File: config.mk
export PLATFORM = asap7
export DESIGN_NAME = z80_bus_arbiter
export DESIGN_NICKNAME = d
export VERILOG_FILES = /design/src/rtl/z80_bus_pkg.sv /design/src/rtl/z80_bus_arbiter_bus_mux.sv /design/src/rtl/z80_bus_arbiter.sv
export SDC_FILE = /design/constraint.sdc
export NUM_CORES = 1
export LEC_CHECK = 0
export ABC_AREA = 1
export BUFFER_PORTS_ARGS = -buffer_cell BUFx4_ASAP7_75t_R
export CORE_ASPECT_RATIO = 0.9
export CORE_UTILIZATION = 25
export CORNER = TC
export CTS_CLUSTER_SIZE = 20
export DETAILED_ROUTE_END_ITERATION = 10
export PLACE_DENSITY = 0.54
export SYNTH_ARGS = -nofsm -noshare
export SYNTH_HDL_FRONTEND = slang
export SYNTH_SLANG_ARGS = --single-unit
File: constraint.sdc
# times in ps, capacitances in fF
create_clock -name clk -period 420 [get_ports clk]
set_input_delay 84 -clock clk [delete_from_list [all_inputs] [get_ports clk]]
set_output_delay 84 -clock clk [all_outputs]
set_load 5 [all_outputs]
File: src/rtl/z80_bus_pkg.sv
// Shared types for the Z80 bus arbiter: owner FSM states, the bundled bus
// request and the idle bus value.
package z80_bus_pkg;

    typedef enum logic [2:0] {
        CPU_OWN,
        WAIT_BOUNDARY,
        TURN_TO_DMA,
        DMA_OWN,
        TURN_TO_CPU
    } arb_state_t;

    typedef enum logic [1:0] {
        SEL_CPU,
        SEL_DMA,
        SEL_NONE
    } bus_sel_t;

    typedef struct packed {
        logic        mem_rd;
        logic        mem_wr;
        logic        io_rd;
        logic        io_wr;
        logic [15:0] addr;
        logic [7:0]  wdata;
    } bus_req_t;

    localparam bus_req_t BUS_IDLE = '0;

    function automatic logic any_strobe(input bus_req_t r);
        return r.mem_rd | r.mem_wr | r.io_rd | r.io_wr;
    endfunction

endpackage

File: src/rtl/z80_bus_arbiter_bus_mux.sv
// Owner select for the shared Z80 bus. In a turnaround no strobe is driven
// and address/data park on the values last presented by the previous owner.
module bus_mux
    import z80_bus_pkg::*;
(
    input  bus_sel_t    sel,
    input  logic        dma_ack,
    input  bus_req_t    cpu_bus,
    input  bus_req_t    dma_bus,
    input  logic [15:0] hold_addr,
    input  logic [7:0]  hold_wdata,
    output bus_req_t    bus_out
);

    bus_req_t dma_masked;

    always_comb begin
        dma_masked = dma_bus;
        if (!dma_ack) begin
            dma_masked.mem_rd = 1'b0;
            dma_masked.mem_wr = 1'b0;
            dma_masked.io_rd  = 1'b0;
            dma_masked.io_wr  = 1'b0;
        end

        bus_out       = BUS_IDLE;
        bus_out.addr  = hold_addr;
        bus_out.wdata = hold_wdata;
        case (sel)
            SEL_CPU: bus_out = cpu_bus;
            SEL_DMA: bus_out = dma_masked;
            default: ;
        endcase
    end

endmodule

File: src/rtl/z80_bus_arbiter.sv
// BUSREQ/BUSACK arbiter sharing the Z80 bus between the CPU sequencer and one
// DMA master, granting only at CPU bus-cycle boundaries with a turnaround cycle.
module z80_bus_arbiter
    import z80_bus_pkg::*;
#(
    parameter int MAX_DMA_HOLD   = 256,
    parameter int MIN_CPU_WINDOW = 4,
    parameter int HOLD_W         = 9
) (
    input  logic        clk,
    input  logic        reset,
    input  logic        cpu_mem_rd,
    input  logic        cpu_mem_wr,
    input  logic        cpu_io_rd,
    input  logic        cpu_io_wr,
    input  logic [15:0] cpu_addr,
    input  logic [7:0]  cpu_wdata,
    input  logic        cpu_cycle_done,
    output logic        cpu_hold,
    input  logic        dma_req,
    output logic        dma_ack,
    input  logic        dma_mem_rd,
    input  logic        dma_mem_wr,
    input  logic        dma_io_rd,
    input  logic        dma_io_wr,
    input  logic [15:0] dma_addr,
    input  logic [7:0]  dma_wdata,
    output logic        bus_mem_rd,
    output logic        bus_mem_wr,
    output logic        bus_io_rd,
    output logic        bus_io_wr,
    output logic [15:0] bus_addr,
    output logic [7:0]  bus_wdata,
    output logic        dma_err
);

    localparam int WIN_W = (MIN_CPU_WINDOW < 1) ? 1 : $clog2(MIN_CPU_WINDOW + 1);

    arb_state_t        state_q, state_d;
    logic [HOLD_W-1:0] hold_cnt_q, hold_cnt_d;
    logic [WIN_W-1:0]  window_cnt_q, window_cnt_d;
    logic              dma_ack_q, dma_ack_d;
    logic              dma_err_q, dma_err_d;
    logic [15:0]       addr_hold_q, addr_hold_d;
    logic [7:0]        wdata_hold_q, wdata_hold_d;

    bus_req_t cpu_bus, dma_bus, mux_out;
    bus_sel_t sel;
    logic     cpu_idle, window_zero, grant_ok, hold_limit;

    assign cpu_bus  = '{mem_rd: cpu_mem_rd, mem_wr: cpu_mem_wr, io_rd: cpu_io_rd,
                        io_wr: cpu_io_wr, addr: cpu_addr, wdata: cpu_wdata};
    assign dma_bus  = '{mem_rd: dma_mem_rd, mem_wr: dma_mem_wr, io_rd: dma_io_rd,
                        io_wr: dma_io_wr, addr: dma_addr, wdata: dma_wdata};

    assign cpu_idle    = !any_strobe(cpu_bus);
    assign window_zero = (window_cnt_q == '0);
    assign grant_ok    = dma_req && window_zero && (cpu_idle || cpu_cycle_done);
    assign hold_limit  = (MAX_DMA_HOLD != 0) &&
                         (hold_cnt_q == HOLD_W'(MAX_DMA_HOLD - 1));

    always_comb begin
        state_d      = state_q;
        hold_cnt_d   = hold_cnt_q;
        window_cnt_d = window_cnt_q;
        cpu_hold     = 1'b0;
        sel          = SEL_CPU;

        case (state_q)
            CPU_OWN: begin
                if (!window_zero) begin
                    window_cnt_d = window_cnt_q - WIN_W'(1);
                end
                if (grant_ok) begin
                    state_d  = TURN_TO_DMA;
                    cpu_hold = 1'b1;
                end else if (dma_req && window_zero) begin
                    state_d = WAIT_BOUNDARY;
                end
            end
            WAIT_BOUNDARY: begin
                // A withdrawn request wins over a boundary arriving in the same cycle.
                if (!dma_req) begin
                    state_d = CPU_OWN;
                end else if (cpu_cycle_done || cpu_idle) begin
                    state_d  = TURN_TO_DMA;
                    cpu_hold = 1'b1;
                end
            end
            TURN_TO_DMA: begin
                sel        = SEL_NONE;
                cpu_hold   = 1'b1;
                hold_cnt_d = '0;
                state_d    = DMA_OWN;
            end
            DMA_OWN: begin
                sel        = SEL_DMA;
                cpu_hold   = 1'b1;
                hold_cnt_d = hold_cnt_q + HOLD_W'(1);
                if (!dma_req || hold_limit) begin
                    state_d = TURN_TO_CPU;
                end
            end
            TURN_TO_CPU: begin
                sel          = SEL_NONE;
                cpu_hold     = 1'b1;
                window_cnt_d = WIN_W'(MIN_CPU_WINDOW);
                state_d      = CPU_OWN;
            end
            default: state_d = CPU_OWN;
        endcase

        dma_ack_d    = (state_d == DMA_OWN);
        dma_err_d    = dma_err_q | (!dma_ack_q && any_strobe(dma_bus));
        addr_hold_d  = mux_out.addr;
        wdata_hold_d = mux_out.wdata;
    end

    always_ff @(posedge clk) begin
        if (reset) begin
            state_q      <= CPU_OWN;
            hold_cnt_q   <= '0;
            window_cnt_q <= '0;
            dma_ack_q    <= 1'b0;
            dma_err_q    <= 1'b0;
            addr_hold_q  <= '0;
            wdata_hold_q <= '0;
        end else begin
            state_q      <= state_d;
            hold_cnt_q   <= hold_cnt_d;
            window_cnt_q <= window_cnt_d;
            dma_ack_q    <= dma_ack_d;
            dma_err_q    <= dma_err_d;
            addr_hold_q  <= addr_hold_d;
            wdata_hold_q <= wdata_hold_d;
        end
    end

    bus_mux u_bus_mux (
        .sel        (sel),
        .dma_ack    (dma_ack_q),
        .cpu_bus    (cpu_bus),
        .dma_bus    (dma_bus),
        .hold_addr  (addr_hold_q),
        .hold_wdata (wdata_hold_q),
        .bus_out    (mux_out)
    );

    assign bus_mem_rd = mux_out.mem_rd;
    assign bus_mem_wr = mux_out.mem_wr;
    assign bus_io_rd  = mux_out.io_rd;
    assign bus_io_wr  = mux_out.io_wr;
    assign bus_addr   = mux_out.addr;
    assign bus_wdata  = mux_out.wdata;
    assign dma_ack    = dma_ack_q;
    assign dma_err    = dma_err_q;

`ifdef FORMAL
    always_ff @(posedge clk) begin
        if (!reset) begin
            assert (!((bus_mem_rd || bus_io_rd) && (bus_mem_wr || bus_io_wr)));
            assert (!((bus_mem_rd || bus_mem_wr) && (bus_io_rd || bus_io_wr)));
            assert (!dma_ack_q || state_q == DMA_OWN);
            assert (!(state_q == TURN_TO_DMA || state_q == TURN_TO_CPU) ||
                    !any_strobe(mux_out));
        end
    end
`endif

endmodule

# Yosys cells after proc, flatten, opt, wreduce, memory -nomap -nowiden
# Cells that the tools add are included.
totals:
  ff_bits: 41
  elab_cells: 56
classes:
  addsub: 2
  eq_ne: 8
  muxes: 16
  bitwise: 7
  reduce_logical: 16
op_table:
  columns: ["op", "count"]
  rows:
  - ["28-bit one-hot mux with 2 select lines", 1]
  - ["3-bit two-way mux", 6]
  - ["9-bit one-hot mux with 2 select lines", 1]
  - ["3-bit one-hot mux with 4 select lines", 1]
  - ["9-bit by 1-bit adder with 9-bit output, second input constant", 1]
  - ["3-bit by 2-bit == test with 1-bit output, second input constant", 3]
  - ["9-bit by 8-bit == test with 1-bit output, second input constant", 1]
  - ["1-bit OR", 7]
  - ["3-bit logical NOT", 2]
  - ["3-bit one-hot mux with 2 select lines", 1]
  - ["4-bit two-way mux", 1]
  - ["2-bit one-hot mux with 2 select lines", 1]
  - ["2-bit nonzero test", 2]
  - ["3-bit by 1-bit == test with 1-bit output, second input constant", 1]
  - ["3-bit == test, second input constant", 1]
  - ["1-bit logical AND", 3]
  - ["1-bit logical NOT", 3]
  - ["1-bit two-way mux", 3]
  - ["1-bit one-hot mux with 3 select lines", 1]
  - ["3-bit OR reduction", 1]
  - ["3-bit by 1-bit subtractor with 3-bit output, second input constant", 1]
  - ["2-bit by 1-bit == test with 1-bit output, second input constant", 1]
  - ["2-bit logical NOT", 1]
  - ["1-bit logical OR", 2]
  - ["3 further kinds", 3]

# Depth between registers and ports, before layout
# Gate-level depths: netlist of the first run.
depth:
  ltp_word: 9
  depth_mapped: 9
  depth_no_buf: 7

# Cells and area by module
# A second synthesis of the first run with hierarchy kept.
unflattened:
  hier_cells: 303
  hier_area_um2: 36.844
by_module_without_submodules:
  columns: ["module", "instances", "cells_per_inst", "area_per_inst_um2", "seq_area_each_um2"]
  rows:
  - ["z80_bus_arbiter", 1, 182, 24.144, 11.956]
  - ["bus_mux", 1, 121, 12.699, 0.000]

# Least setup slack after synthesis of the first run
# OpenSTA, ideal clock, no wires.
synth_timing:
  kind: "flip-flop to output port"
  startpoint: "register state_q[2]"
  endpoint: "output bus_addr[10]"
  t_arrival_ps: 257.0
  required_time_ps: 336.0
  setup_slack_ps: 79.0
  stages_incl_launch_ff: 10
  n_path_buf: 2
  cell_sequence: "DFFHQNx1 -> INVx2 -> NOR2x2 -> NAND2x2 -> NAND2x2 -> NOR2x2 -> BUFx6f -> BUFx12f -> NAND2x2 -> NAND2x1"
synth_between:
  elab_chain_cells: 5
  elab_cells_between_ends: 8
  classes_between: "eq/ne (4); mux (2); reduce/logical (2)"
synth_rtl:
  columns: ["item", "line", "rtl"]
  rows:
  - ["start: declaration", "z80_bus_arbiter.sv:39", "arb_state_t state_q, state_d;"]
  - ["start signal: assignment", "z80_bus_arbiter.sv:129", "state_q <= state_d;"]
  - ["3-bit by 2-bit == test with 1-bit output / 3-bit == test (equally long branches)", "z80_bus_arbiter.sv:69", "case (state_q)"]
  - ["2-bit OR reduction (no source line)", null, null]
  - ["2-bit one-hot mux with 2 select lines (*)", "z80_bus_arbiter.sv:69", null]
  - ["2-bit by 1-bit == test with 1-bit output / 2-bit logical NOT (equally long branches)", "z80_bus_arbiter_bus_mux.sv:29", "case (sel)"]
  - ["28-bit one-hot mux with 2 select lines (*)", "z80_bus_arbiter_bus_mux.sv:29", null]
  - ["end: declaration", "z80_bus_arbiter.sv:32", "output logic [15:0] bus_addr,"]
# Every way passes the cells marked *; elsewhere a longest branch is shown, timed or not.

# Worst setup path after layout of the first run
layout_timing:
  startpoint: "register state_q[1]"
  endpoint: "output bus_addr[4]"
# The elaborated chain is that of the path after synthesis.

==> results of run 1 <==
==> routing by layer <==
layer / track usage [%] / wire, microns
M7: 0 / 0
M6: 0 / 0
M5: 2.142 / 38
M4: 2.340 / 69
M3: 8.740 / 320
M2: 10.78 / 298
==> kinds of logic (layout without fill, tap and decap cells) <==
family	count (synthesis)	after routing	share of synthesized area (%)
buf+inv	58	159	9.167
compound gates	69	69	24.54
xor+xnor	1	1	0.4583
flops	41	41	34.17
simple gates	112	112	31.67
==> worst max path at each step <==
stage	end	slack (ps)	cells after the start
floorplan	bus_addr[10]	79	9
global placement	bus_io_rd	54	8
detailed placement	bus_mem_wr	51	8
CTS	bus_wdata[7]	4	8
global route	bus_addr[12]	2	8
finish	bus_addr[4]	15	8
==> critical path, stage by stage, from the launching register on <==
cell	delay [ps]
DFFHQNx1	72
AND2x4	33
NAND2x2	18
NAND2x2	17
NOR2x2	17
BUFx12f	25
NAND2x2	18
NAND2x1	17
BUFx4	31
==> stage by stage <==
step | hold slack (ps) | cells
2_1_floorplan | 51.96 | 281
3_3_place_gp | 53.51 | 449
3_5_place_dp | 53.79 | 449
4_1_cts | 54.26 | 458
5_1_grt | 54.94 | 464
6_report | 53.14 | 464
==> cells in the final DEF (no fill, tap or decap), types with 2 or more instances in the layout <==
cell,instances
INVx1,46
BUFx3,12
AOI21x1,30
AOI22x1,24
OR3x1,4
OA211x2,2
AND3x1,8
OAI21x1,5
BUFx4,95
NOR2x2,3
AND2x2,2
NAND2x1,48
BUFx10,2
AO21x1,6
NAND3x1,2
NAND2x2,23
DFFHQNx1,41
NOR2x1,19
==> cell type report <==
| type | count | area [sq um] |
|---|---|---|
| Timing Repair Buffer | 104 | 10.64 |
| Clock buffer | 8 | 0.9914 |
| Sequential cell | 41 | 11.96 |
| Multi-Input combinational cell | 182 | 20.35 |
| Fill cell | 659 | 89.08 |
| Inverter | 47 | 2.070 |
| Tap cell | 82 | 2.391 |
==> power by group through the flow <==
stage          clock [W]  combinational, W  sequential, W
3_3_place_gp           0          0.000219       0.000150
3_5_place_dp           0          0.000219       0.000150
4_1_cts        0.0000838          0.000221       0.000145
5_1_grt        0.0000874          0.000242       0.000146
6_report       0.0000820          0.000231       0.000145
2_1_floorplan          0          0.000160       0.000149
==> registers in the layout, summed over array words and instances (netlist names) <==
name and cells:
addr_hold_q 16, dma_ack 1, dma_err 1, hold_cnt_q 9, state_q 3, wdata_hold_q 8
window_cnt_q 3
==> timing repair <==
action | CTS | global route
resized for setup | 2 | 11
setup endpoints to repair | 17 | 22
endpoints found under the hold margin | 0 | 0
pin swaps | 0 | 6
setup buffers | 1 | 6
==> summary.md, run 1 <==
| Metric | Value |
|---|---|
| Status | `finished, final reports clean` |
| Clock Skews | `3.139 ps` |
| Final hold vios | `0` |
| Gr ovfl total | `0` |
| ANT nets after route | `0` |
| RSZ-0062 raised after global routing | `false` |
| Yosys reg bits | `41` |
| Final worst slack | `15.02 ps` |
| Initial DRC Count | `40` |
| Critical Path AT | `321 ps` |
| Die Ht | `13.22 microns` |
| H-tree levels | `2` |
| Sequential area share after synthesis | `34.17%` |
| Placed Area | `46.10 sq um` |
| Synth top area share | `34.17%` |
| RR Endpoint | `addr_hold_q[7]$_SDFF_PP0_` |
| Top-count cell post-synth | `NAND2x1` |
| Comb pwr share | `50.4%` |
| Clock transition at the registers of the reported paths | `23 ps` |
| Pwr Total | `0.0004576 W` |
| Final setup fails | `0` |
| Tightest Hold Check Type | `register to register` |
| Setup TNS | `0 ps` |
| Fin. max-slew vios | `0` |
| Endpoint of the worst hold path | `dma_err$_SDFF_PP0_` |
| I/O pin cnt | `91` |
| Final WL | `727 microns` |
| Root buffer cell | `BUFx4` |
| Peak supply drop | `1.903 mV` |
| Hold buffer count at CTS | `0` |
| R2R setup slack | `160 ps` |
| Vias in the first global route | `2677` |
| Worst R2R Start | `state_q[1]$_SDFF_PP0_` |
| Max-slew headroom | `63.93%` |
| Die ar. | `191.3 sq um` |
| Layout area overhead | `38.33%` |
| Cells after Synth | `281` |
| Post-Place Worst Slack | `50.78 ps` |
| Via/cell ratio | `5.578` |
| Worst hold path startpoint | `dma_err$_SDFF_PP0_` |
| Pwr per Cell Area | `9453 nW/um^2` |
| Largest net degree at the start of global routing | `32` |
| Total net switching power | `0.0001788 W` |
| Crit path max fanout | `18` |
| Ys Warns | `1` |
| # diodes | `0` |
| Clock power share | `17.9%` |
| Register share of total power | `31.7%` |
| Syn Area/Cell | `0.1245 sq um` |
| Core Area | `137.5 sq um` |
| Asr flop ratio synth | `0%` |
| Cell Int Power | `0.0002787 W` |
| Largest area contributor in the netlist | `DFFHQNx1` |
| Worst-Skew Late Latency | `56 ps` |
| Crit. Startpoint | `state_q[1]$_SDFF_PP0_` |
| Drt first pass iters | `3` |
| Synth cell types | `25` |
| Net count, final | `441` |
| Final core occ | `35.21%` |
| Die width | `14.47 microns` |
| Hold path cells | `1` |
| Via count | `2588` |
| Max-cap violations | `0` |
| Commonest cells post-synth | `NAND2x1 (57), INVx1 (46), DFFHQNx1 (41)` |
| R2R cell count | `8` |
| Syn_nets | `341` |
| Max frequency | `2.469 GHz` |
| Top_reg_cell synth | `DFFHQNx1` |
| Fin crit share | `96.42%` |
| Actual slew at the worst max-slew pin | `115.4 ps` |
| LEAKAGE | `41.65 nW` |
| # port buffers | `90` |
| First-pass GRT wire length | `1221 microns` |
| Critical path endpoint category | `primary output` |
| CTS Sinks | `41` |
| Routed len/inst | `1.567 microns` |
| Area contributors post-synth | `DFFHQNx1 (34%), NAND2x1 (14%), AOI22x1 (10%)` |
| CTS Buffer Depth | `2` |
| CP Data Required Time | `336 ps` |
| Crit Path Class | `register to primary output` |
| Share of cells above drive strength 1 | `38.22%` |
| Switch share | `39.09%` |
| GRT Overall Usage | `4.850%` |
| Fin area | `48.41 sq um` |
| CTS buffer count | `5` |
| Num rows | `41` |
| DPL Wire Length | `574.4 microns` |
| Tmin final | `405.0 ps` |
| DRC Markers | `0` |
| Synthesized cell area | `34.99 sq um` |
| GP Congestion | `0.5422` |
| Initial Util | `25.45%` |
| Startpoint types | `register` |
| CTS tree | `done` |
Power figures use the tool's default switching activity.
==> run 2: changes to the inputs <==
--- a/config.mk
+++ b/config.mk
@@ -8,11 +8,11 @@
 export ABC_AREA = 1
 export BUFFER_PORTS_ARGS = -buffer_cell BUFx4_ASAP7_75t_R
 export CORE_ASPECT_RATIO = 0.9
-export CORE_UTILIZATION = 25
+export CORE_UTILIZATION = 50
 export CORNER = TC
 export CTS_CLUSTER_SIZE = 20
 export DETAILED_ROUTE_END_ITERATION = 10
-export PLACE_DENSITY = 0.54
+export PLACE_DENSITY = 0.86
 export SYNTH_ARGS = -nofsm -noshare
 export SYNTH_HDL_FRONTEND = slang
 export SYNTH_SLANG_ARGS = --single-unit
==> summary.md, run 2 (synthesis gave the netlist of run 1 again) <==
| Metric | Value |
|---|---|
| Die Ht | `9.936 microns` |
| GRT Overall Usage | `8.182%` |
| Gr ovfl total | `0` |
| Root buffer cell | `BUFx2` |
| DPL Wire Length | `548.4 microns` |
| Status | `finished, final reports clean` |
| Core Area | `68.50 sq um` |
| Tmin final | `407.8 ps` |
| Peak supply drop | `2.338 mV` |
| CTS Buffer Depth | `2` |
| Multi-input gate area | `19.89 sq um` |
| Pwr Total | `0.0004293 W` |
| Most frequent cells in the layout | `BUFx4 (90), NAND2x1 (56), INVx1 (46)` |
| I/O pin cnt | `91` |
| Comb pwr share | `53.8%` |
| GP Congestion | `0.5286` |
| Max-cap violations | `0` |
| CTS buffer count | `5` |
| Register share of total power | `33.6%` |
| Max frequency | `2.452 GHz` |
| # diodes | `0` |
| Largest net degree at the start of global routing | `31` |
| Clock power share | `12.6%` |
| Drt first pass iters | `2` |
| RSZ-0062 raised after global routing | `true` |
| Share of cells above drive strength 1 | `36.29%` |
| Final hold vios | `0` |
| LEAKAGE | `41.35 nW` |
| Crit-path cells | `BUFx3 -> NAND2x2 -> NOR2x2 -> BUFx10 -> NAND2x2 -> NOR2x1 -> AO21x1 -> BUFx4` |
| First-pass GRT wire length | `1125 microns` |
| Final setup fails | `0` |
| Worst-Skew Late Latency | `53 ps` |
| Die ar. | `107.5 sq um` |
| DRC Markers | `0` |
| Via count | `2609` |
| Layout area overhead | `34.75%` |
| Most common library cell in the layout ignoring fill and taps | `BUFx4` |
| ANT nets after route | `0` |
| Fin. max-slew vios | `0` |
| Total net switching power | `0.0001732 W` |
| Critical Path AT | `324 ps` |
| Fin crit share | `97.09%` |
| Switch share | `40.34%` |
| H-tree levels | `2` |
| Startpoint types | `register` |
| Vias in the first global route | `2620` |
| Num rows | `29` |
| Critical path's top delay family | `buffers and inverters` |
| Max reg flops | `16` |
| # fillers | `359` |
| Net count, final | `443` |
| # port buffers | `90` |
| Slowest CP cell | `DFFHQNx1` |
| Register with the most flip-flops | `addr_hold_q` |
| Largest registers | `addr_hold_q (16), hold_cnt_q (9), wdata_hold_q (8)` |
| Via/cell ratio | `5.916` |
| Max-slew headroom | `58.37%` |
| Register Area | `11.96 sq um` |
| Post-Place Worst Slack | `49.19 ps` |
| Final worst slack | `12.24 ps` |
| Critical path endpoint category | `primary output` |
| Most used cell, CP | `NAND2x2` |
| Initial DRC Count | `31` |
| Clock Skews | `4.912 ps` |
| Initial Util | `51.09%` |
| Max incr delay on CP | `63 ps` |
| Crit path max fanout | `27` |
| Pwr per Cell Area | `9105 nW/um^2` |
| Routed len/inst | `1.542 microns` |
| Tightest Hold Check Type | `register to register` |
| Actual slew at the worst max-slew pin | `133.2 ps` |
| Cell Int Power | `0.0002561 W` |
| Crit Path Class | `register to primary output` |
| CTS Sinks | `41` |
| CTS tree | `done` |
| Die width | `10.82 microns` |
| Final WL | `680 microns` |
| Buf/Inv on CP | `3` |
| Clock transition at the registers of the reported paths | `34 ps` |
| CP Data Required Time | `336 ps` |
[run 2: cell types whose count changed in the layout (fill, tap and decap cells not counted)]
cell     before  now
BUFx6f        1    2
BUFx2         1    6
NAND2x1      48   56
BUFx4        95   90
BUFx4f        0    1
NAND2x2      23   15
BUFx10        2    1
[run 2: per-layer routing]
metal / routed length (microns) / global-route usage (%) / share of wire (%)
M2: 230 / 16.02 / 34
M3: 320 / 15.49 / 47
M4: 85 / 4.627 / 13
M5: 42 / 4.131 / 6.2
M6: 0 / 0 / 0
M7: 0 / 0 / 0
[run 2: power by group through the flow]
stage	clock network (W)	logic [W]	registers, W
after detailed placement	0	0.000219	0.000150
after floorplan	0	0.000160	0.000149
after global placement	0	0.000217	0.000150
after global routing	0.0000582	0.000240	0.000145
after CTS	0.0000549	0.000222	0.000144
final	0.0000543	0.000231	0.000144
[run 2: cell type report]
| cell class | instances | area share [%] |
|---|---|---|
| multi-input combinational | 182 | 42.18 |
| sequential | 41 | 25.36 |
| timing repair buffer | 106 | 23.31 |
| inverter | 47 | 4.391 |
| tap | 58 | 3.587 |
| clock buffer | 7 | 1.175 |
[run 2: repair_timing]
action | 4_1_cts | 5_1_grt
cloned | 0 | 0
gates resized for setup | 1 | 6
setup buffers | 3 | 7
pin swaps | 0 | 2
hold buffers | 0 | 0
endpoints found under the setup margin | 28 | 26
[run 2: final timing paths]
kind,from,end,slack (ps),cells after the start
min reg2reg,dma_err$_SDFF_PP0_,dma_err$_SDFF_PP0_,53,1
max reg2reg,state_q[1]$_SDFF_PP0_,addr_hold_q[6]$_SDFF_PP0_,163,8
min,dma_err$_SDFF_PP0_,dma_err$_SDFF_PP0_,53,1
max,state_q[2]$_SDFF_PP0_,bus_io_wr,12,8
[run 2: through the flow]
step | hold WS (ps) | cells | TNS (ps) | area (sq um) | util [%]
6_report | 53.11 | 441 | 0 | 47.15 | 68.84
5_1_grt | 52.24 | 441 | -8.047 | 47.15 | 68.84
3_3_place_gp | 53.76 | 424 | 0 | 45.43 | 66.33
2_1_floorplan | 51.96 | 281 | 0 | 34.99 | -
3_5_place_dp | 53.91 | 424 | 0 | 45.43 | 66.33
4_1_cts | 53.34 | 434 | -0.6717 | 46.31 | 67.60
==> run 3: changes to the inputs <==
--- a/config.mk
+++ b/config.mk
@@ -5,14 +5,14 @@
 export SDC_FILE = /design/constraint.sdc
 export NUM_CORES = 1
 export LEC_CHECK = 0
-export ABC_AREA = 1
+export ABC_AREA = 0
 export BUFFER_PORTS_ARGS = -buffer_cell BUFx4_ASAP7_75t_R
 export CORE_ASPECT_RATIO = 0.9
 export CORE_UTILIZATION = 50
 export CORNER = TC
 export CTS_CLUSTER_SIZE = 20
 export DETAILED_ROUTE_END_ITERATION = 10
-export PLACE_DENSITY = 0.86
+export PLACE_DENSITY = 0.87
 export SYNTH_ARGS = -nofsm -noshare
 export SYNTH_HDL_FRONTEND = slang
 export SYNTH_SLANG_ARGS = --single-unit
==> summary.md, run 3 <==
| Metric | Value |
|---|---|
| Gr ovfl total | `0` |
| Critical Path AT | `327 ps` |
| Most common library cell in the layout ignoring fill and taps | `BUFx4` |
| Most frequent cells in the layout | `BUFx4 (90), INVx1 (39), DFFHQNx1 (39)` |
| LEAKAGE | `39.30 nW` |
| Root buffer cell | `BUFx2` |
| Status | `finished, final reports clean` |
| H-tree levels | `2` |
| Tightest Hold Check Type | `input port to register` |
| Core Area | `61.41 sq um` |
| Initial Util | `52.49%` |
| GRT Overall Usage | `9.310%` |
| Largest area contributor in the netlist | `DFFHQNx1` |
| Die ar. | `100.6 sq um` |
| Post-Layout Cell Count | `408` |
| Top_reg_cell synth | `DFFHQNx1` |
| CTS Sinks | `41` |
| Via/cell ratio | `6.917` |
| WHS | `44.00 ps` |
| Die Ht | `9.617 microns` |
| CTS Buffer Depth | `2` |
| Ys Warns | `1` |
| RSZ-0062 raised after global routing | `true` |
| Post-CTS setup repair buffer count | `0` |
| Tmin final | `410.8 ps` |
| Startpoint types | `register` |
| # diodes | `0` |
| First-pass GRT wire length | `1203 microns` |
| CTS buffer count | `5` |
| DRC Markers | `0` |
| Crit-path cells | `BUFx3 -> AND2x4 -> NAND2x2 -> AND3x1 -> OR2x2 -> BUFx4` |
| Layout area overhead | `32.57%` |
| # port buffers | `90` |
| Pwr Total | `0.0002967 W` |
| Worst-Skew Late Latency | `54 ps` |
| Area contributors post-synth | `DFFHQNx1 (37%), AO32x1 (11%), OA21x2 (9.8%)` |
| Actual slew at the worst max-slew pin | `128.5 ps` |
| Drt first pass iters | `2` |
| ANT nets after route | `0` |
| Synth cell types | `29` |
| Synth top area share | `37.09%` |
| Net count, final | `414` |
| Inst Count DP | `401` |
| Final setup fails | `0` |
| Largest net degree at the start of global routing | `31` |
| Critical path endpoint category | `primary output` |
| Clock Skews | `4.779 ps` |
| Via count | `2822` |
| Yosys reg bits | `41` |
| Max frequency | `2.434 GHz` |
| I/O pin cnt | `91` |
| Fin crit share | `97.82%` |
| Asr flop ratio synth | `0%` |
| Share of cells above drive strength 1 | `52.54%` |
| Max reg flops | `16` |
| Crit Path Class | `register to primary output` |
| Routed len/inst | `1.806 microns` |
| CTS tree | `done` |
| Cts repair resizes | `0` |
| Pwr per Cell Area | `6942 nW/um^2` |
| Max-slew headroom | `59.84%` |
| DPL Wire Length | `557.4 microns` |
| Max-cap violations | `0` |
| Largest registers | `addr_hold_q (16), hold_cnt_q (9), wdata_hold_q (8)` |
| Final core occ | `69.59%` |
| Num rows | `27` |
| Final hold vios | `0` |
| Vias in the first global route | `2640` |
| Hold buffer count at CTS | `0` |
| Max incr delay on CP | `64 ps` |
| Initial DRC Count | `126` |
| Synthesized cell area | `32.24 sq um` |
| Peak supply drop | `1.672 mV` |
| GP Congestion | `0.5302` |
| Top-count cell post-synth | `DFFHQNx1` |
| CP Data Required Time | `336 ps` |
| Syn Area/Cell | `0.1198 sq um` |
| Commonest cells post-synth | `DFFHQNx1 (41), INVx1 (39), OA21x2 (31)` |
| Clock transition at the registers of the reported paths | `36 ps` |
| Register with the most flip-flops | `addr_hold_q` |
| Cells after Synth | `269` |
| Final WL | `737 microns` |
| Crit path max fanout | `25` |
| Fin. max-slew vios | `0` |
| Die width | `10.46 microns` |
| Syn_nets | `329` |
| Sequential area share after synthesis | `37.09%` |
| Slowest CP cell | `DFFHQNx1` |
[run 3: worst paths after layout]
| kind | startpoint | end | slack (ps) | cells past startpoint |
|---|---|---|---|---|
| max | state_q[0]$_SDFF_PP0_ | bus_wdata[0] | 9 | 6 |
| min | reset | window_cnt_q[0]$_SDFFE_PP0P_ | 44 | 2 |
| max reg2reg | state_q[0]$_SDFF_PP0_ | wdata_hold_q[1]$_SDFF_PP0_ | 163 | 5 |
| min reg2reg | hold_cnt_q[3]$_SDFFE_PP0P_ | hold_cnt_q[3]$_SDFFE_PP0P_ | 54 | 1 |
[run 3: kinds of logic (layout without fill, tap and decap cells)]
logic type,Yosys count,in the layout,synth area share (%)
AOI/OAI and AO/OA,76,76,26.23
DFF,41,41,37.09
and+or+nand+nor,91,91,25.78
buffers and inverters,59,144,9.905
xor gates and xnor gates,2,2,0.9950
[run 3: layout make-up]
type                       count  area (sq um)
fill                         321         18.68
multi-input combinational    169         17.09
sequential                    41         11.98
timing repair buffer          96         9.710
inverter                      41         1.823
tap                           54         1.575
clock buffer                   7        0.5540
[run 3: where the power goes]
group,total [W],switching [W],leakage (nW),internal [W]
clock network,0.0000542,0.0000354,0.546,0.0000188
registers,0.000128,0.00000380,9.31,0.000125
logic,0.000114,0.0000535,29.4,0.0000605
total,0.000297,0.0000927,39.3,0.000204
[run 3: critical path: cells and delay by family (launching register included)]
kind / cells / cell delay, ps
flip-flops: 1 / 64
buffers and inverters: 2 / 62
AND/OR/NAND/NOR: 4 / 137
[run 3: per-stage QoR]
step / instance area, sq um / setup WS [ps] / setup TNS (ps)
2_1_floorplan: 32.24 / 129.2 / 0
3_3_place_gp: 42.15 / 78.29 / 0
3_5_place_dp: 42.15 / 75.54 / 0
4_1_cts: 42.70 / 8.216 / 0
5_1_grt: 42.73 / -0.3052 / -0.3209
6_report: 42.73 / 9.167 / 0
[run 3: routing by layer]
layer / vias to the layer above / wire length, microns / global-route usage (%)
M3: 239 / 331 / 17.51
M6: 0 / 0 / 0
M1: 1117 / - / -
M5: 0 / 63 / 5.067
M4: 71 / 80 / 2.731
M7: - / 0 / 0
M2: 1395 / 262 / 20.32
